### config.mk
export PLATFORM = ihp-sg13g2
export DESIGN_NAME = aes_word_loader
export DESIGN_NICKNAME = d
export VERILOG_FILES = /design/src/rtl/aes_word_loader_pkg.sv /design/src/rtl/aes_word_shift.sv /design/src/rtl/aes_word_loader.sv
export SDC_FILE = /design/constraint.sdc
export NUM_CORES = 1
export LEC_CHECK = 0
export ABC_AREA = 1
export ABC_CLOCK_PERIOD_IN_PS = 1750
export BUFFER_PORTS_ARGS = -buffer_cell sg13g2_buf_4
export CORE_MARGIN = 20
export CORE_UTILIZATION = 54
export CTS_BUF_LIST = sg13g2_buf_2
export DETAILED_ROUTE_END_ITERATION = 12
export GPL_ROUTABILITY_DRIVEN = 0
export GPL_TIMING_DRIVEN = 1
export PLACE_DENSITY_LB_ADDON = 0.1
export SKIP_LAST_GASP = 1
export SYNTH_ARGS = -nofsm -noshare
export SYNTH_HDL_FRONTEND = slang
export SYNTH_SLANG_ARGS = --single-unit
### constraint.sdc
create_clock -name clk -period 1.75 [get_ports clk]
set_input_delay 0.175 -clock clk [delete_from_list [all_inputs] [get_ports clk]]
set_output_delay 0.175 -clock clk [all_outputs]
set_load 0.03 [all_outputs]
### src/rtl/aes_word_loader_pkg.sv
// Shared widths, FSM states and defaults for the AES-128 word loader.
// Imported by the loader top and its word-assembly sub-module.
package aes_word_loader_pkg;

    localparam int AES_BLOCK_W          = 128;
    localparam int AES_WORD_W           = 32;
    localparam int WORDS_PER_BLOCK      = 4;
    localparam int WORD_IDX_W           = $clog2(WORDS_PER_BLOCK);
    localparam int DEFAULT_CORE_LATENCY = 11;

    localparam logic [WORD_IDX_W-1:0] FIRST_WORD = WORD_IDX_W'(0);
    localparam logic [WORD_IDX_W-1:0] LAST_WORD  = WORD_IDX_W'(WORDS_PER_BLOCK - 1);

    typedef enum logic [2:0] {
        LOAD_PT  = 3'd0,
        LOAD_KEY = 3'd1,
        START    = 3'd2,
        WAIT     = 3'd3,
        HOLD     = 3'd4
    } loader_state_e;

    // True when an accepted word at this index completes a 128-bit block.
    function automatic logic is_last_word(input logic [WORD_IDX_W-1:0] idx);
        return (idx == LAST_WORD);
    endfunction

endpackage

### src/rtl/aes_word_shift.sv
// Assembles four 32-bit words into a 128-bit block, most-significant word first.
// The word index wraps after the last word so the next block starts at word 0.
module aes_word_shift
    import aes_word_loader_pkg::*;
(
    input  logic                   clk,
    input  logic                   rst,
    input  logic                   wr_en,
    input  logic [AES_WORD_W-1:0]  wr_data,
    output logic [AES_BLOCK_W-1:0] block,
    output logic [WORD_IDX_W-1:0]  count
);

    logic [WORDS_PER_BLOCK-1:0][AES_WORD_W-1:0] words_r;
    logic [WORD_IDX_W-1:0]                      count_r;

    // Word i lands in the slot holding block bits [127-32i -: 32].
    always_ff @(posedge clk) begin
        if (rst) begin
            words_r <= '0;
            count_r <= FIRST_WORD;
        end else if (wr_en) begin
            words_r[LAST_WORD - count_r] <= wr_data;
            count_r                      <= count_r + WORD_IDX_W'(1);
        end else begin
            words_r <= words_r;
            count_r <= count_r;
        end
    end

    assign block = words_r;
    assign count = count_r;

endmodule

### src/rtl/aes_word_loader.sv
// Narrow-bus adaptor for an iterative AES-128 core: gathers plaintext/key words,
// pulses the core, waits its fixed latency and hands back the ciphertext.
module aes_word_loader
    import aes_word_loader_pkg::*;
#(
    parameter int CORE_LATENCY = DEFAULT_CORE_LATENCY,
    parameter int CNT_W        = 4
) (
    input  logic                   clk,
    input  logic                   rst,
    input  logic                   in_valid,
    output logic                   in_ready,
    input  logic [AES_WORD_W-1:0]  in_data,
    input  logic                   in_keep_key,
    output logic [AES_BLOCK_W-1:0] plane,
    output logic [AES_BLOCK_W-1:0] key,
    output logic                   cal_en,
    input  logic [AES_BLOCK_W-1:0] cipher_text,
    output logic                   out_valid,
    input  logic                   out_ready,
    output logic [AES_BLOCK_W-1:0] out_data,
    output logic                   busy
);

    localparam logic [CNT_W-1:0] LAT_LOAD = CNT_W'(CORE_LATENCY - 1);

    loader_state_e         state_r;
    logic [CNT_W-1:0]      lat_cnt_r;
    logic                  key_loaded_r;
    logic                  keep_key_r;

    logic                  in_ready_s;
    logic                  xfer_s;
    logic                  pt_wr_s;
    logic                  key_wr_s;
    logic [WORD_IDX_W-1:0] pt_cnt_s;
    logic [WORD_IDX_W-1:0] key_cnt_s;

    // Ready follows out_ready in HOLD so the next block's first word rides the drain handshake.
    always_comb begin
        in_ready_s = 1'b0;
        if (rst) begin
            in_ready_s = 1'b0;
        end else begin
            case (state_r)
                LOAD_PT:  in_ready_s = 1'b1;
                LOAD_KEY: in_ready_s = 1'b1;
                HOLD:     in_ready_s = out_ready;
                default:  in_ready_s = 1'b0;
            endcase
        end
    end

    assign in_ready = in_ready_s;
    assign xfer_s   = in_valid & in_ready_s;
    assign pt_wr_s  = xfer_s & ((state_r == LOAD_PT) | (state_r == HOLD));
    assign key_wr_s = xfer_s & (state_r == LOAD_KEY);
    assign busy     = ~((state_r == LOAD_PT) & (pt_cnt_s == FIRST_WORD));

    aes_word_shift u_pt_shift (
        .clk     (clk),
        .rst     (rst),
        .wr_en   (pt_wr_s),
        .wr_data (in_data),
        .block   (plane),
        .count   (pt_cnt_s)
    );

    aes_word_shift u_key_shift (
        .clk     (clk),
        .rst     (rst),
        .wr_en   (key_wr_s),
        .wr_data (in_data),
        .block   (key),
        .count   (key_cnt_s)
    );

    // Block sequencer: load, start pulse, latency wait, result hold.
    always_ff @(posedge clk) begin
        if (rst) begin
            state_r      <= LOAD_PT;
            lat_cnt_r    <= '0;
            key_loaded_r <= 1'b0;
            keep_key_r   <= 1'b0;
            cal_en       <= 1'b0;
            out_valid    <= 1'b0;
            out_data     <= '0;
        end else begin
            cal_en <= 1'b0;
            if (pt_wr_s && (pt_cnt_s == FIRST_WORD)) begin
                keep_key_r <= in_keep_key;
            end
            case (state_r)
                LOAD_PT: begin
                    if (pt_wr_s && is_last_word(pt_cnt_s)) begin
                        // A keep request is only honoured once a key has actually been loaded.
                        if (keep_key_r && key_loaded_r) begin
                            state_r <= START;
                            cal_en  <= 1'b1;
                        end else begin
                            state_r <= LOAD_KEY;
                        end
                    end
                end
                LOAD_KEY: begin
                    if (key_wr_s && is_last_word(key_cnt_s)) begin
                        key_loaded_r <= 1'b1;
                        state_r      <= START;
                        cal_en       <= 1'b1;
                    end
                end
                START: begin
                    lat_cnt_r <= LAT_LOAD;
                    state_r   <= WAIT;
                end
                WAIT: begin
                    if (lat_cnt_r == CNT_W'(0)) begin
                        out_data  <= cipher_text;
                        out_valid <= 1'b1;
                        state_r   <= HOLD;
                    end else begin
                        lat_cnt_r <= lat_cnt_r - CNT_W'(1);
                    end
                end
                HOLD: begin
                    if (out_ready) begin
                        out_valid <= 1'b0;
                        state_r   <= LOAD_PT;
                    end
                end
                default: begin
                    state_r <= LOAD_PT;
                end
            endcase
        end
    end

endmodule

### ihp-sg13g2_excerpts/config.mk
# Excerpt of ihp-sg13g2/config.mk
# The design's config.mk overrides what is set with ?=.
export DONT_USE_CELLS += \
sg13g2_lgcp_1 \
sg13g2_sighold \
sg13g2_slgcp_1 \
sg13g2_dfrbp_2
export CORE_MARGIN ?= 17.5
export PLACE_DENSITY ?= 0.65
export MIN_ROUTING_LAYER    ?= Metal2
export MAX_ROUTING_LAYER    ?= Metal5
### ihp-sg13g2_excerpts/tech.lef
# Excerpt of ihp-sg13g2/lef/sg13g2_tech.lef
LAYER Metal1
  TYPE ROUTING ;
  DIRECTION HORIZONTAL ;
  PITCH 0.42 ;
  WIDTH 0.16 ;
END Metal1
LAYER Metal2
  TYPE ROUTING ;
  DIRECTION VERTICAL ;
  PITCH 0.48 ;
  WIDTH 0.20 ;
END Metal2
LAYER Metal3
  TYPE ROUTING ;
  DIRECTION HORIZONTAL ;
  PITCH 0.42 ;
  WIDTH 0.20 ;
END Metal3
LAYER Metal4
  TYPE ROUTING ;
  DIRECTION VERTICAL ;
  PITCH 0.48 ;
  WIDTH 0.20 ;
END Metal4
LAYER Metal5
  TYPE ROUTING ;
  DIRECTION HORIZONTAL ;
  PITCH 0.42 ;
  WIDTH 0.20 ;
END Metal5
# Excerpt of ihp-sg13g2/lef/sg13g2_stdcell.lef
SITE CoreSite
  CLASS CORE ;
  SIZE 0.48 BY 3.78 ;
END CoreSite
### ihp-sg13g2_excerpts/setRC.tcl
# Excerpt of ihp-sg13g2/setRC.tcl
# kohm/um and pF/um, for estimates until the routed wires are extracted.
set_layer_rc -layer Metal2 -resistance 2.53519E-03 -capacitance 1.69121E-04
set_layer_rc -layer Metal3 -resistance 1.54329E-03 -capacitance 1.82832E-04
set_layer_rc -layer Metal4 -resistance 6.31424E-04 -capacitance 1.66454E-04
set_layer_rc -layer Metal5 -resistance 6.84051E-04 -capacitance 8.57431E-05
set_wire_rc -signal -resistance 2.07259E-03 -capacitance 1.73072E-04
set_wire_rc -clock -resistance 2.48603E-03 -capacitance 1.44812E-04
### ihp-sg13g2_excerpts/cells.lib
/* Parts of the Liberty data used for synthesis and timing (excerpt, values as in the source). It
   holds, for a selection of cell families, the type with the most instances after synthesis (run
   1). Some cells of the worst setup path after synthesis (run 1) are included. Delay tables are
   given for some arcs of that path, cut to the rows and columns near its slews and loads.
   Everything else is left out. */
/* ihp-sg13g2/lib/sg13g2_stdcell_typ_1p20V_25C.lib */
library (sg13g2_stdcell_typ_1p20V_25C) {
  delay_model : table_lookup;
  capacitive_load_unit (1,pf);
  leakage_power_unit : "1pW";
  time_unit : "1ns";
  voltage_unit : "1V";
  nom_temperature : 25;
  nom_voltage : 1.2;
  operating_conditions (sg13g2_stdcell_typ_1p20V_25C) {
    process : 1;
    temperature : 25;
    voltage : 1.2;
  }
  lu_table_template (TIMING_DELAY_7x7ds1) {
    variable_1 : input_net_transition;
    variable_2 : total_output_net_capacitance;
  }
  cell (sg13g2_a21oi_1) {
    area : 9.072;
    cell_leakage_power : 114.477;
    pin (Y) {
      direction : "output";
      function : "!((A1*A2)+B1)";
    }
    pin (A1) {
      direction : "input";
      capacitance : 0.00301392;
      rise_capacitance : 0.00298592;
      fall_capacitance : 0.00304192;
    }
    pin (A2) {
      direction : "input";
      capacitance : 0.00304949;
      rise_capacitance : 0.00309582;
      fall_capacitance : 0.00300316;
    }
    pin (B1) {
      direction : "input";
      capacitance : 0.00287829;
      rise_capacitance : 0.0029488;
      fall_capacitance : 0.00280779;
    }
  }
  cell (sg13g2_and3_1) {
    area : 12.7008;
    pin (X) {
      direction : "output";
      function : "(A*B*C)";
      timing () {
        related_pin : "A";
        timing_sense : positive_unate;
        timing_type : combinational;
        cell_rise (TIMING_DELAY_7x7ds1) {
          index_1 ("0.0186, 0.0966, 0.174");
          index_2 ("0.001, 0.0234");
          values ( \
            "0.0899004, 0.165508", \
            "0.1217, 0.197818", \
            "0.144849, 0.222502" \
          );
        }
      }
    }
    pin (A) {
      direction : "input";
      capacitance : 0.00253572;
      rise_capacitance : 0.0025286;
      fall_capacitance : 0.00254283;
    }
    pin (B) {
      direction : "input";
      capacitance : 0.00251441;
      rise_capacitance : 0.00255653;
      fall_capacitance : 0.00247229;
    }
    pin (C) {
      direction : "input";
      capacitance : 0.00252248;
      rise_capacitance : 0.00257661;
      fall_capacitance : 0.00246835;
    }
  }
  cell (sg13g2_buf_16) {
    area : 45.36;
    pin (X) {
      direction : "output";
      function : "A";
      timing () {
        related_pin : "A";
        timing_sense : positive_unate;
        timing_type : combinational;
        cell_fall (TIMING_DELAY_7x7ds1) {
          index_1 ("0.0186, 0.0966");
          index_2 ("0.001, 0.3744, 0.624");
          values ( \
            "0.0631229, 0.12956, 0.165312", \
            "0.100157, 0.167888, 0.203552" \
          );
        }
      }
    }
    pin (A) {
      direction : "input";
      capacitance : 0.0170499;
      rise_capacitance : 0.0173358;
      fall_capacitance : 0.016764;
    }
  }
  cell (sg13g2_dfrbpq_1) {
    area : 48.9888;
    cell_leakage_power : 510.516;
    pin (Q) {
      direction : "output";
      function : "IQ";
      timing () {
        related_pin : "CLK";
        timing_sense : non_unate;
        timing_type : rising_edge;
        cell_fall (TIMING_DELAY_7x7ds1) {
          index_1 ("0.0186, 0.0966");
          index_2 ("0.001, 0.0234");
          values ( \
            "0.154285, 0.209118", \
            "0.191894, 0.246853" \
          );
        }
      }
    }
    pin (CLK) {
      direction : "input";
      capacitance : 0.00276968;
      rise_capacitance : 0.00296935;
      fall_capacitance : 0.00253673;
    }
    pin (D) {
      direction : "input";
      capacitance : 0.00141962;
      rise_capacitance : 0.00140953;
      fall_capacitance : 0.00142972;
    }
    pin (RESET_B) {
      direction : "input";
      capacitance : 0.00508666;
      rise_capacitance : 0.00509659;
      fall_capacitance : 0.00507838;
    }
    ff (IQ,IQN) {
      clear : "RESET_B'";
      clocked_on : "CLK";
      next_state : "D";
    }
  }
  cell (sg13g2_inv_1) {
    area : 5.4432;
    cell_leakage_power : 63.0032;
    pin (Y) {
      direction : "output";
      function : "!(A)";
    }
    pin (A) {
      direction : "input";
      capacitance : 0.00286745;
      rise_capacitance : 0.0029192;
      fall_capacitance : 0.00281571;
    }
  }
  cell (sg13g2_nand2_2) {
    area : 10.8864;
    pin (Y) {
      direction : "output";
      function : "!(A*B)";
      timing () {
        related_pin : "A";
        timing_sense : negative_unate;
        timing_type : combinational;
        cell_fall (TIMING_DELAY_7x7ds1) {
          index_1 ("0.0186, 0.0966");
          index_2 ("0.001, 0.0468");
          values ( \
            "0.027759, 0.128487", \
            "0.0486642, 0.169885" \
          );
        }
      }
    }
    pin (A) {
      direction : "input";
      capacitance : 0.00559162;
      rise_capacitance : 0.00568422;
      fall_capacitance : 0.00549903;
    }
    pin (B) {
      direction : "input";
      capacitance : 0.00571313;
      rise_capacitance : 0.00595231;
      fall_capacitance : 0.00547395;
    }
  }
  cell (sg13g2_nor2_1) {
    area : 7.2576;
    cell_leakage_power : 82.9235;
    pin (Y) {
      direction : "output";
      function : "!(A+B)";
    }
    pin (A) {
      direction : "input";
      capacitance : 0.00304068;
      rise_capacitance : 0.00301218;
      fall_capacitance : 0.00306918;
    }
    pin (B) {
      direction : "input";
      capacitance : 0.00291906;
      rise_capacitance : 0.00299277;
      fall_capacitance : 0.00284534;
    }
  }
  cell (sg13g2_nor2_2) {
    area : 10.8864;
    pin (Y) {
      direction : "output";
      function : "!(A+B)";
      timing () {
        related_pin : "A";
        timing_sense : negative_unate;
        timing_type : combinational;
        cell_rise (TIMING_DELAY_7x7ds1) {
          index_1 ("0.0186, 0.0966, 0.174");
          index_2 ("0.001, 0.0234");
          values ( \
            "0.0393946, 0.106203", \
            "0.0627281, 0.136898", \
            "0.0745904, 0.16073" \
          );
        }
      }
    }
    pin (A) {
      direction : "input";
      capacitance : 0.00580332;
      rise_capacitance : 0.0057576;
      fall_capacitance : 0.00584904;
    }
    pin (B) {
      direction : "input";
      capacitance : 0.00560432;
      rise_capacitance : 0.00575112;
      fall_capacitance : 0.00545751;
    }
  }
  cell (sg13g2_o21ai_1) {
    area : 9.072;
    cell_leakage_power : 126.64;
    pin (Y) {
      direction : "output";
      function : "!((A1+A2)*B1)";
    }
    pin (A1) {
      direction : "input";
      capacitance : 0.00337155;
      rise_capacitance : 0.00346418;
      fall_capacitance : 0.00327892;
    }
    pin (A2) {
      direction : "input";
      capacitance : 0.0033406;
      rise_capacitance : 0.00352754;
      fall_capacitance : 0.00315366;
    }
    pin (B1) {
      direction : "input";
      capacitance : 0.00320963;
      rise_capacitance : 0.00329962;
      fall_capacitance : 0.00311964;
    }
  }
}
# Use of the excerpt's cells after synthesis (run 1)
[synth_cell_usage]
columns = ["cell", "count", "area_um2"]
rows = [
  ["dfrbpq_1", 399, 19546.5],
  ["a21oi_1", 324, 2939.3],
  ["o21ai_1", 324, 2939.3],
  ["inv_1", 238, 1295.5],
  ["nor2_1", 100, 725.8],
  ["nand2_2", 45, 489.9],
  ["nor2_2", 44, 479.0],
  ["buf_16", 9, 408.2],
  ["and3_1", 1, 12.7],
  ["other types (18)", 262, 2835.9],
  ["total", 1746, 31672.2],
]

# Cell delays on the worst setup path before layout (run 1)
# OpenSTA, ideal clock, no wires.
[synth_launch]
path_kind = "reg2reg"
launch_clk_at_ns = 0.0000
[synth_path_arcs]
columns = ["cell", "pins", "edge_in_out", "in_slew_ns", "load_cap_pF", "arc_delay_ns"]
rows = [
  ["dfrbpq_1", "CLK->Q", "rise->fall", 0.0000, 0.0168, 0.1839],
  ["buf_16", "A->X", "fall->fall", 0.0597, 0.0237, 0.0867],
  ["nor2_2", "A->Y", "fall->rise", 0.0218, 0.0115, 0.0719],
  ["nand4_1", "A->Y", "rise->fall", 0.0712, 0.0055, 0.1117],
  ["nand2_2", "A->Y", "fall->rise", 0.1042, 0.0354, 0.1096],
  ["and3_1", "A->X", "rise->rise", 0.0928, 0.0087, 0.1463],
  ["buf_8", "A->X", "rise->rise", 0.0549, 0.0176, 0.0800],
  ["nand3b_1", "B->Y", "rise->fall", 0.0240, 0.0036, 0.0735],
  ["buf_4", "A->X", "fall->fall", 0.0587, 0.0203, 0.0952],
  ["buf_16", "A->X", "fall->fall", 0.0317, 0.0730, 0.0822],
  ["buf_16", "A->X", "fall->fall", 0.0299, 0.0550, 0.0781],
  ["nand2_2", "A->Y", "fall->rise", 0.0266, 0.0057, 0.0294],
  ["nand2_2", "A->Y", "rise->fall", 0.0300, 0.0055, 0.0409],
  ["nor2_2", "B->Y", "fall->rise", 0.0411, 0.0014, 0.0383],
]
[synth_capture]
arrival_time_ns = 1.2278
required_ns = 1.6315
slack_ns = 0.4038

==> reports/results.ini, run 1 <==
[outcome]
status=finished with violations
violations=fanout limit

[sta]
tightest_slew_ns=0.2406
fanout_violations=1
slew_viol_final=0
setup_viol=0
min_period_ns=1.602
hold_violations=0
min_period_over_period_pct=91.57
skew_ns=0.04486
max_freq_mhz=624.0
setup_tns_ns=0
maxSlewHeadroom_pct=90.41

[pwr]
power.density_nw_per_um2=455.1
p_leak_nw=1118
switching_power_mw=4.949
swShare_pct=23.46
pwr-share-comb_pct=17.6
power_mw=21.10
pwr-share-clk_pct=17.7
ir_worst_vdd_mv=6.909
p_seq_share_pct=64.7
p_int_mw=16.14

[global_route]
grt_max_degree=17
antenna_found_initial=1
overflow=0
grt_pass1_vias=16970
grt_pass1_wl_microns=137800
grt_use_total_pct=15.11

[die]
initial_core_util_pct=54.98
core_area_sq_um=57610
row_count=63
die_y_microns=282.2
die_area_sq_um=79630
die_w_microns=282.2
pin_count=553
tap_cells=0

[synth]
synth_top_area_share_pct=61.72
ys_seq_area_share_pct=61.72
synth-seq-cells=399
synth_flop_cell=dfrbpq_1
yosys-top-cells-area=dfrbpq_1 (62%), a21oi_1 (9.3%), o21ai_1 (9.3%)
synth_cell_type_count=27
syn_area_sq_um=31670
syn-mean-instance-area_sq_um=18.14
synth_area_leader_cell=dfrbpq_1
yosys.cell_count.top_type=dfrbpq_1
syn_inst=1746
synth_commonest_cells=dfrbpq_1 (399), a21oi_1 (324), o21ai_1 (324)
ys_warn_count=1

[clocking]
clk_pin_slew_worst_paths_ns=0.06
cts_buffers=112
clock_path_buffers=3
clock_latency_ns=0.54
htreeDepth=4
cts.root.buffer_cell=buf_2
cts_sinks=399
cts_tree=done

[route]
drt_iter0_markers=1208
dr.pass1.iters=5
totalWireLength_microns=94850
vias=17120
wl_per_cell_microns=30.54
antenna_left=0
drc=0
via_per_inst=5.511

[layout]
drive_above_1_share_pct=26.63
layout.nets=3223
layout.cells.non_filler=3106
antenna_cells=0
area_delta_synth_final_pct=46.36

[setup_path]
rrSetupSlack_ns=0.15
slowest_delay_ns=0.24
crit_path_cell_trace=nor2_2 -> nand4_1 -> nand2_2 -> nand4_1 -> inv_1 -> buf_1 -> buf_1 -> o21ai_1 -> a21oi_1
slowest_stage=dfrbpq_1
cp.required_ns=2.13
worstSetupPathType=reg2reg
start_kind=flop
reg2reg_from=state_r[0]$_SDFFE_PP0P_
crit_fanout=8
worstPathArrival_ns=1.98
endpoint=u_pt_shift.block[29]$_SDFFE_PP0P_
reg2reg_depth=9
r2r_end=u_pt_shift.block[29]$_SDFFE_PP0P_
cp-end-kind=flop
crit_start=state_r[0]$_SDFFE_PP0P_

[place]
port_buffers=552
dp_hpwl_microns=67480
place_inst=2777

[min_path]
hp-class=in2reg
hold_depth=3

[flow_run]
cap_violations=0

logic make-up (layout without fill, tap and decap cells):
logic type      Yosys count  in the layout  share of synthesized area [%]
other cells               1            399                        0.02291
buf+inv                 375           1337                          10.26
simple gates            316            316                          9.126
flops                   399            399                          61.72
compound gates          655            655                          18.88
cell usage in the layout (no fill, tap or decap):
cell | netlist | final
buf_4 | 12 | 564
nand3_1 | 6 | 6
nand3b_1 | 2 | 2
inv_1 | 238 | 283
dlygate4sd3_1 | 0 | 164
a21oi_2 | 6 | 6
a21oi_1 | 324 | 324
nand2b_2 | 28 | 28
nand4_1 | 3 | 3
nand2_1 | 70 | 70
inv_4 | 2 | 2
nor4_1 | 1 | 1
a21o_1 | 1 | 1
buf_8 | 28 | 1
buf_2 | 36 | 129
nor2_1 | 100 | 100
inv_2 | 2 | 6
o21ai_1 | 324 | 324
nor2_2 | 44 | 44
buf_1 | 48 | 188
nor3_1 | 8 | 6
nand2b_1 | 4 | 4
nor2b_1 | 4 | 4
and3_1 | 1 | 1
dfrbpq_1 | 399 | 399
tiehi | 1 | 399
nor3_2 | 0 | 2
nand2_2 | 45 | 45
power by group through the flow:
stage | clock [mW] | sequential (mW) | combinational [mW]
2_1_floorplan | 0 | 14.4 | 1.20
3_3_place_gp | 0 | 13.8 | 3.22
3_5_place_dp | 0 | 13.8 | 3.30
4_1_cts | 3.62 | 13.6 | 3.56
5_1_grt | 4.09 | 13.7 | 3.95
6_report | 3.74 | 13.6 | 3.72
worst min-delay path by stage:
| stage | startpoint | end | slack (ns) |
|---|---|---|---|
| after floorplan | keep_key_r$_SDFFE_PP0P_ | keep_key_r$_SDFFE_PP0P_ | 0.27 |
| after global placement | out_data[33]$_SDFFE_PP0P_ | out_data[33]$_SDFFE_PP0P_ | 0.28 |
| after detailed placement | out_data[14]$_SDFFE_PP0P_ | out_data[14]$_SDFFE_PP0P_ | 0.28 |
| after CTS | rst | key_loaded_r$_SDFFE_PP0P_ | 0.19 |
| after global routing | rst | key_loaded_r$_SDFFE_PP0P_ | 0.13 |
| final | rst | key_loaded_r$_SDFFE_PP0P_ | 0.20 |
layout make-up:
cell class                 count  area, sq um
clock buffer                 113         1025
clock inverter                49        274.0
fill                        2129        11260
inverter                     242         1332
multi-input combinational    971         8883
sequential                   399        19550
tie                          399         2896
timing repair buffer         933        12400
metal layers:
| metal | up-vias | GRT usage, % | share of wire (%) | routed length, microns |
|---|---|---|---|---|
| Metal1 | 8256 | - | - | - |
| Metal4 | 22 | 0.8233 | 5.1 | 4881 |
| Metal2 | 8148 | 38.36 | 52 | 48940 |
| Metal5 | - | 0.08987 | 0.38 | 360 |
| Metal3 | 692 | 22.89 | 43 | 40670 |
registers in the layout, indices dropped and copies added (netlist names):
register,cells
cal_en,1
u_key_shift.count,2
out_data,128
lat_cnt_r,4
u_pt_shift.block,128
out_valid,1
u_key_shift.block,128
state_r,3
u_pt_shift.count,2
keep_key_r,1
key_loaded_r,1
per-stage QoR:
step	utilization, %	area [sq um]	setup slack, ns	hold WS (ns)
5_1_grt	80.46	46350	-0.001327	0.1321
2_1_floorplan	-	34560	0.4038	0.2662
3_3_place_gp	73.47	42330	0.2385	0.2773
6_report	80.46	46350	0.1475	0.1986
4_1_cts	80.37	46300	0.1141	0.1898
3_5_place_dp	73.47	42330	0.1859	0.2807
worst max-delay path: cells and delay by family, from the launching register on:
family / cells / cell delay, ns
AND/OR/NAND/NOR: 4 / 0.47
flip-flops: 1 / 0.24
buffers and inverters: 3 / 0.54
AO/OA/AOI/OAI: 2 / 0.20
repair_timing:
item                                    in CTS  in global routing
resized for setup                            0                  2
hold endpoints to repair                   372                  0
setup buffers                                0                  3
hold buffers                               164                  0
endpoints found under the setup margin       0                 21
(Power assumes the default switching activity.)
==> run 2: changes to the inputs <==
--- a/config.mk
+++ b/config.mk
@@ -7,7 +7,7 @@
 export LEC_CHECK = 0
 export ABC_AREA = 1
 export ABC_CLOCK_PERIOD_IN_PS = 1750
-export BUFFER_PORTS_ARGS = -buffer_cell sg13g2_buf_4
+export BUFFER_PORTS_ARGS = -buffer_cell sg13g2_buf_2
 export CORE_MARGIN = 20
 export CORE_UTILIZATION = 54
 export CTS_BUF_LIST = sg13g2_buf_2
@@ -18,4 +18,5 @@
 export SKIP_LAST_GASP = 1
 export SYNTH_ARGS = -nofsm -noshare
 export SYNTH_HDL_FRONTEND = slang
+export SYNTH_HIERARCHICAL = 1
 export SYNTH_SLANG_ARGS = --single-unit
==> reports/results.ini, run 2 <==
[route]
totalWireLength_microns=96890
vias=18790
wl_per_cell_microns=27.18
dr_wl_metal4_microns=6288
drc=0
drt_iter0_markers=1401
via_per_inst=5.270
antenna_left=0
dr_wl_metal3_microns=40720
wl_metal2_microns=49780
dr.pass1.iters=5

[place]
dp_slack_ns=0.01808
place_area_sq_um=42160
dp_hpwl_microns=70080
port_buffers=552

[layout]
layout.nets=3669
drive_above_1_share_pct=21.68
final_common_cell=buf_2
antenna_cells=0
layout_common_cells=buf_2 (690), tiehi (399), nand2_1 (398), dfrbpq_1 (398), inv_1 (330)
area_delta_synth_final_pct=35.95
design_area_sq_um=46260

[outcome]
violations=fanout limit
status=finished with violations

[sta]
hold_violations=0
slew_viol_final=0
tightest_slew_ns=0.2538
skew_ns=0.04033
fanout_violations=1
setup_slack_ns=0.1239
maxSlewHeadroom_pct=89.88
min_period_ns=1.626
setup_viol=0
max_freq_mhz=615.0
min_period_over_period_pct=92.92

[synth]
yosys-top-cells-area=dfrbpq_1 (57%), nand2_1 (8.5%), nor2_1 (6.4%)
synth_flop_cell=dfrbpq_1
syn_inst=2184
synth-seq-cells=399
synth_top_area_share_pct=57.44
ys_warn_count=5
synth_commonest_cells=dfrbpq_1 (399), nand2_1 (398), nor2_1 (298)
ys_seq_area_share_pct=57.44
synth_area_leader_cell=dfrbpq_1
syn_area_sq_um=34030
yosys.cell_count.top_type=dfrbpq_1
syn-mean-instance-area_sq_um=15.58
synth_cell_type_count=28

[setup_path]
worstPathArrival_ns=2.04
critPathTopFamily=simple AND/OR/NAND/NOR gates
worstSetupPathType=reg2reg
crit_path_cell_trace=nor2_2 -> nand4_1 -> nand2_2 -> and3_2 -> inv_1 -> nor2_2 -> nand2_2 -> buf_2 -> buf_1 -> nand2b_1 -> nor2b_1
slowest_delay_ns=0.25
cp.required_ns=2.16
path_buf_inv=3
slowest_stage=dfrbpq_2
cp-end-kind=flop
start_kind=flop
crit_fanout=8

[clocking]
cts_buffers=110
clock_latency_ns=0.58
cts_tree=done
htreeDepth=4
clock_path_buffers=3
cts.root.buffer_cell=buf_2
cts_sinks=399
clk_pin_slew_worst_paths_ns=0.07

[die]
row_count=65
die_area_sq_um=84700
tap_cells=0
pin_count=553
die_y_microns=291.0
initial_core_util_pct=55.27
die_w_microns=291.0
core_area_sq_um=61560

[global_route]
grt_pass1_vias=18370
grt_pass1_wl_microns=140200
grt_max_degree=17
antenna_found_initial=2
grt_use_total_pct=14.41
overflow=0

[min_path]
hp-class=in2reg

[pwr]
power.density_nw_per_um2=448.9
ir_worst_vdd_mv=22.28
p_leak_nw=1264

[flow_run]
cap_violations=0

## run 2: per-stage QoR
stage	hold WS [ns]	utilization [%]	total power, mW	setup TNS, ns	instances
after floorplan	0.2277	-	15.70	0	2580
after global placement	0.2744	68.47	16.69	0	3224
after detailed placement	0.2776	68.48	16.78	0	3225
after CTS	0.1602	75.07	20.49	0	3563
after global routing	0.09474	75.14	21.39	-0.009920	3565
final	0.1874	75.14	20.77	0	3565
## run 2: tightest hold or removal path, delay by kind of cell
kind / cells / cell delay (ns)
buffers and inverters: 2 / 0.44
AOI/OAI and AO/OA: 2 / 0.12
## run 2: cell families (layout without fill, tap and decap cells)
kind of cell           after synthesis  after routing  share of synthesized area (%)
and+or+nand+nor                   1088           1088                          25.64
AOI/OAI and AO/OA                  275            275                          7.353
buffers and inverters              419           1404                          9.502
other                                3            399                        0.06399
DFF                                399            399                          57.44
## run 2: path summary, 6_finish.rpt
kind | slack (ns) | from | end | cells past startpoint
setup reg to reg | 0.12 | state_r[0]$_SDFFE_PP0P_ | u_pt_shift/block[124]$_SDFFE_PP0P_ | 11
hold reg to reg | 0.30 | out_data[92]$_SDFFE_PP0P_ | out_data[92]$_SDFFE_PP0P_ | 2
setup / recovery | 0.12 | state_r[0]$_SDFFE_PP0P_ | u_pt_shift/block[124]$_SDFFE_PP0P_ | 11
hold / removal | 0.19 | cipher_text[85] | out_data[85]$_SDFFE_PP0P_ | 4
## run 2: cell type report
type	instances	area (sq um)
fill	2706	15300
tie	399	2896
clock inverter	60	339.3
multi-input combinational	1363	11230
sequential	399	19550
inverter	278	1544
timing repair buffer	953	9678
clock buffer	113	1025
## run 2: power breakdown
group          total (mW)  switching (mW)  internal, mW
clock                3.79            2.41          1.37
combinational        3.46            2.16          1.29
sequential           13.5           0.292          13.2
## run 2: what timing repair did
item                                    CTS  global route
endpoints found under the hold margin   335             0
endpoints found under the setup margin    0            17
gates resized for setup                   0             2
setup buffers                             0             2
hold buffers                            165             0
## run 2: routing by layer
| layer | GRT usage, % | share of wire [%] | up-vias |
|---|---|---|---|
| Metal1 | - | - | 9266 |
| Metal2 | 36.49 | 51 | 8715 |
| Metal3 | 21.60 | 42 | 786 |
| Metal4 | 1.255 | 6.5 | 22 |
| Metal5 | 0 | 0.10 | - |
==> run 3: changes to the inputs <==
--- a/config.mk
+++ b/config.mk
@@ -7,9 +7,9 @@
 export LEC_CHECK = 0
 export ABC_AREA = 1
 export ABC_CLOCK_PERIOD_IN_PS = 1750
-export BUFFER_PORTS_ARGS = -buffer_cell sg13g2_buf_2
+export BUFFER_PORTS_ARGS = -buffer_cell sg13g2_buf_4
 export CORE_MARGIN = 20
-export CORE_UTILIZATION = 54
+export CORE_UTILIZATION = 25
 export CTS_BUF_LIST = sg13g2_buf_2
 export DETAILED_ROUTE_END_ITERATION = 12
 export GPL_ROUTABILITY_DRIVEN = 0
==> reports/results.ini, run 3 (synthesis gave the netlist of run 2 again) <==
[layout]
drive_above_1_share_pct=21.48
area_delta_synth_final_pct=52.44
final_common_cell=buf_4
antenna_cells=0
layout_common_cells=buf_4 (565), tiehi (399), nand2_1 (398), dfrbpq_1 (397), inv_1 (321)
layout.nets=3836

[die]
die_area_sq_um=167200
pin_count=553
row_count=96
initial_core_util_pct=25.44
core_area_sq_um=133800
tap_cells=0
die_w_microns=408.9
die_y_microns=408.9

[clocking]
cts.root.buffer_cell=buf_2
htreeDepth=4
clock_latency_ns=0.67
clock_path_buffers=3
cts_sinks=399
cts_buffers=126
cts_tree=done
clk_pin_slew_worst_paths_ns=0.05

[setup_path]
cp-end-kind=flop
worstPathArrival_ns=2.16
cp.required_ns=2.29
crit_fanout=8
worstSetupPathType=reg2reg
start_kind=flop

[route]
dr.pass1.iters=4
via_per_inst=4.729
vias=17660
antenna_left=0
wl_per_cell_microns=28.43
totalWireLength_microns=106100
drt_iter0_markers=665
drc=0

[pwr]
pwr-share-comb_pct=18.4
pwr-share-clk_pct=19.1
p_seq_share_pct=62.5
swShare_pct=23.14
ir_worst_vdd_mv=11.21
power.density_nw_per_um2=418.3
p_leak_nw=5466
power_mw=21.70
switching_power_mw=5.020
p_int_mw=16.67

[outcome]
violations=fanout limit
status=finished with violations

[sta]
tightest_slew_ns=0.3439
setup_viol=0
slew_viol_final=0
skew_ns=0.03041
min_period_over_period_pct=92.67
fanout_violations=1
setup_slack_ns=0.1283
setup_tns_ns=0
hold_violations=0
maxSlewHeadroom_pct=86.29
max_freq_mhz=616.6
min_period_ns=1.622
rsz0062_at_grt=yes

[place]
dp_hpwl_microns=83160
dp_slack_ns=0.1353
port_buffers=552

[flow_run]
cap_violations=0

[global_route]
overflow=0
antenna_found_initial=2
grt_use_total_pct=7.842
grt_pass1_vias=18280
grt_pass1_wl_microns=146000
grt_max_degree=17

[min_path]
hp-class=in2reg

run 3: cell count changes in the layout (fill, tap and decap cells not counted), moves of 4 or more:
cell,change
buf_2,-536
dlygate4sd3_1,+146
inv_1,-9
buf_4,+553
inv_2,+11
buf_1,+4
run 3: power by group through the flow:
stage | Combinational [mW] | Sequential (mW) | Clock, mW
3_5_place_dp | 3.51 | 13.8 | 0
3_3_place_gp | 3.51 | 13.7 | 0
4_1_cts | 3.78 | 13.6 | 4.27
2_1_floorplan | 1.45 | 14.3 | 0
5_1_grt | 4.36 | 13.6 | 4.77
6_report | 4.00 | 13.6 | 4.15
run 3: layer usage:
layer / up-vias / GRT usage, % / share of wire, % / wire length [microns]
Metal5: - / 0 / 0.014 / 15
Metal4: 2 / 0.03260 / 0.63 / 667
Metal3: 135 / 14.14 / 49 / 51880
Metal2: 7915 / 17.45 / 50 / 53570
Metal1: 9606 / - / - / -
run 3: cell type report:
class | instances | area [sq um]
sequential | 399 | 19550
clock inverter | 62 | 366.5
timing repair buffer | 1104 | 15110
tie | 399 | 2896
clock buffer | 129 | 1170
multi-input combinational | 1363 | 11230
inverter | 278 | 1548
fill | 8466 | 81900
run 3: through the flow:
step	instance area [sq um]	hold slack, ns	util, %	cells
after global routing	51870	0.0005979	38.78	3734
final	51870	0.1393	38.78	3734
after floorplan	36900	0.2277	-	2580
after CTS	49460	0.002536	36.98	3585
after detailed placement	45180	0.2807	33.77	3226
after global placement	45180	0.2772	33.77	3226
run 3: timing repair:
item | in CTS | in global routing
pin swaps | 0 | 5
gates cloned | 0 | 0
setup endpoints to repair | 1 | 84
hold buffers | 168 | 143
setup buffers | 0 | 6
gates resized for setup | 1 | 6
hold endpoints to repair | 399 | 176
run 3: critical path, cell delays in order (launching register included):
cell and delay, ns:
dfrbpq_2 0.21, buf_2 0.09, nor2_2 0.08, nand4_1 0.14, nand2_2 0.08, and3_2 0.18
nand2_1 0.09, nor2_1 0.11, buf_8 0.12, buf_2 0.11, buf_2 0.13, nand2_1 0.06
nand2_1 0.04, nor2_1 0.04
run 3: worst paths after layout:
kind	slack, ns	cells after the start	startpoint	end
min	0.14	4	cipher_text[119]	out_data[119]$_SDFFE_PP0P_
min reg2reg	0.30	2	out_data[72]$_SDFFE_PP0P_	out_data[72]$_SDFFE_PP0P_
max	0.13	13	state_r[1]$_SDFFE_PP0P_	u_pt_shift/block[70]$_SDFFE_PP0P_
max reg2reg	0.13	13	state_r[1]$_SDFFE_PP0P_	u_pt_shift/block[70]$_SDFFE_PP0P_
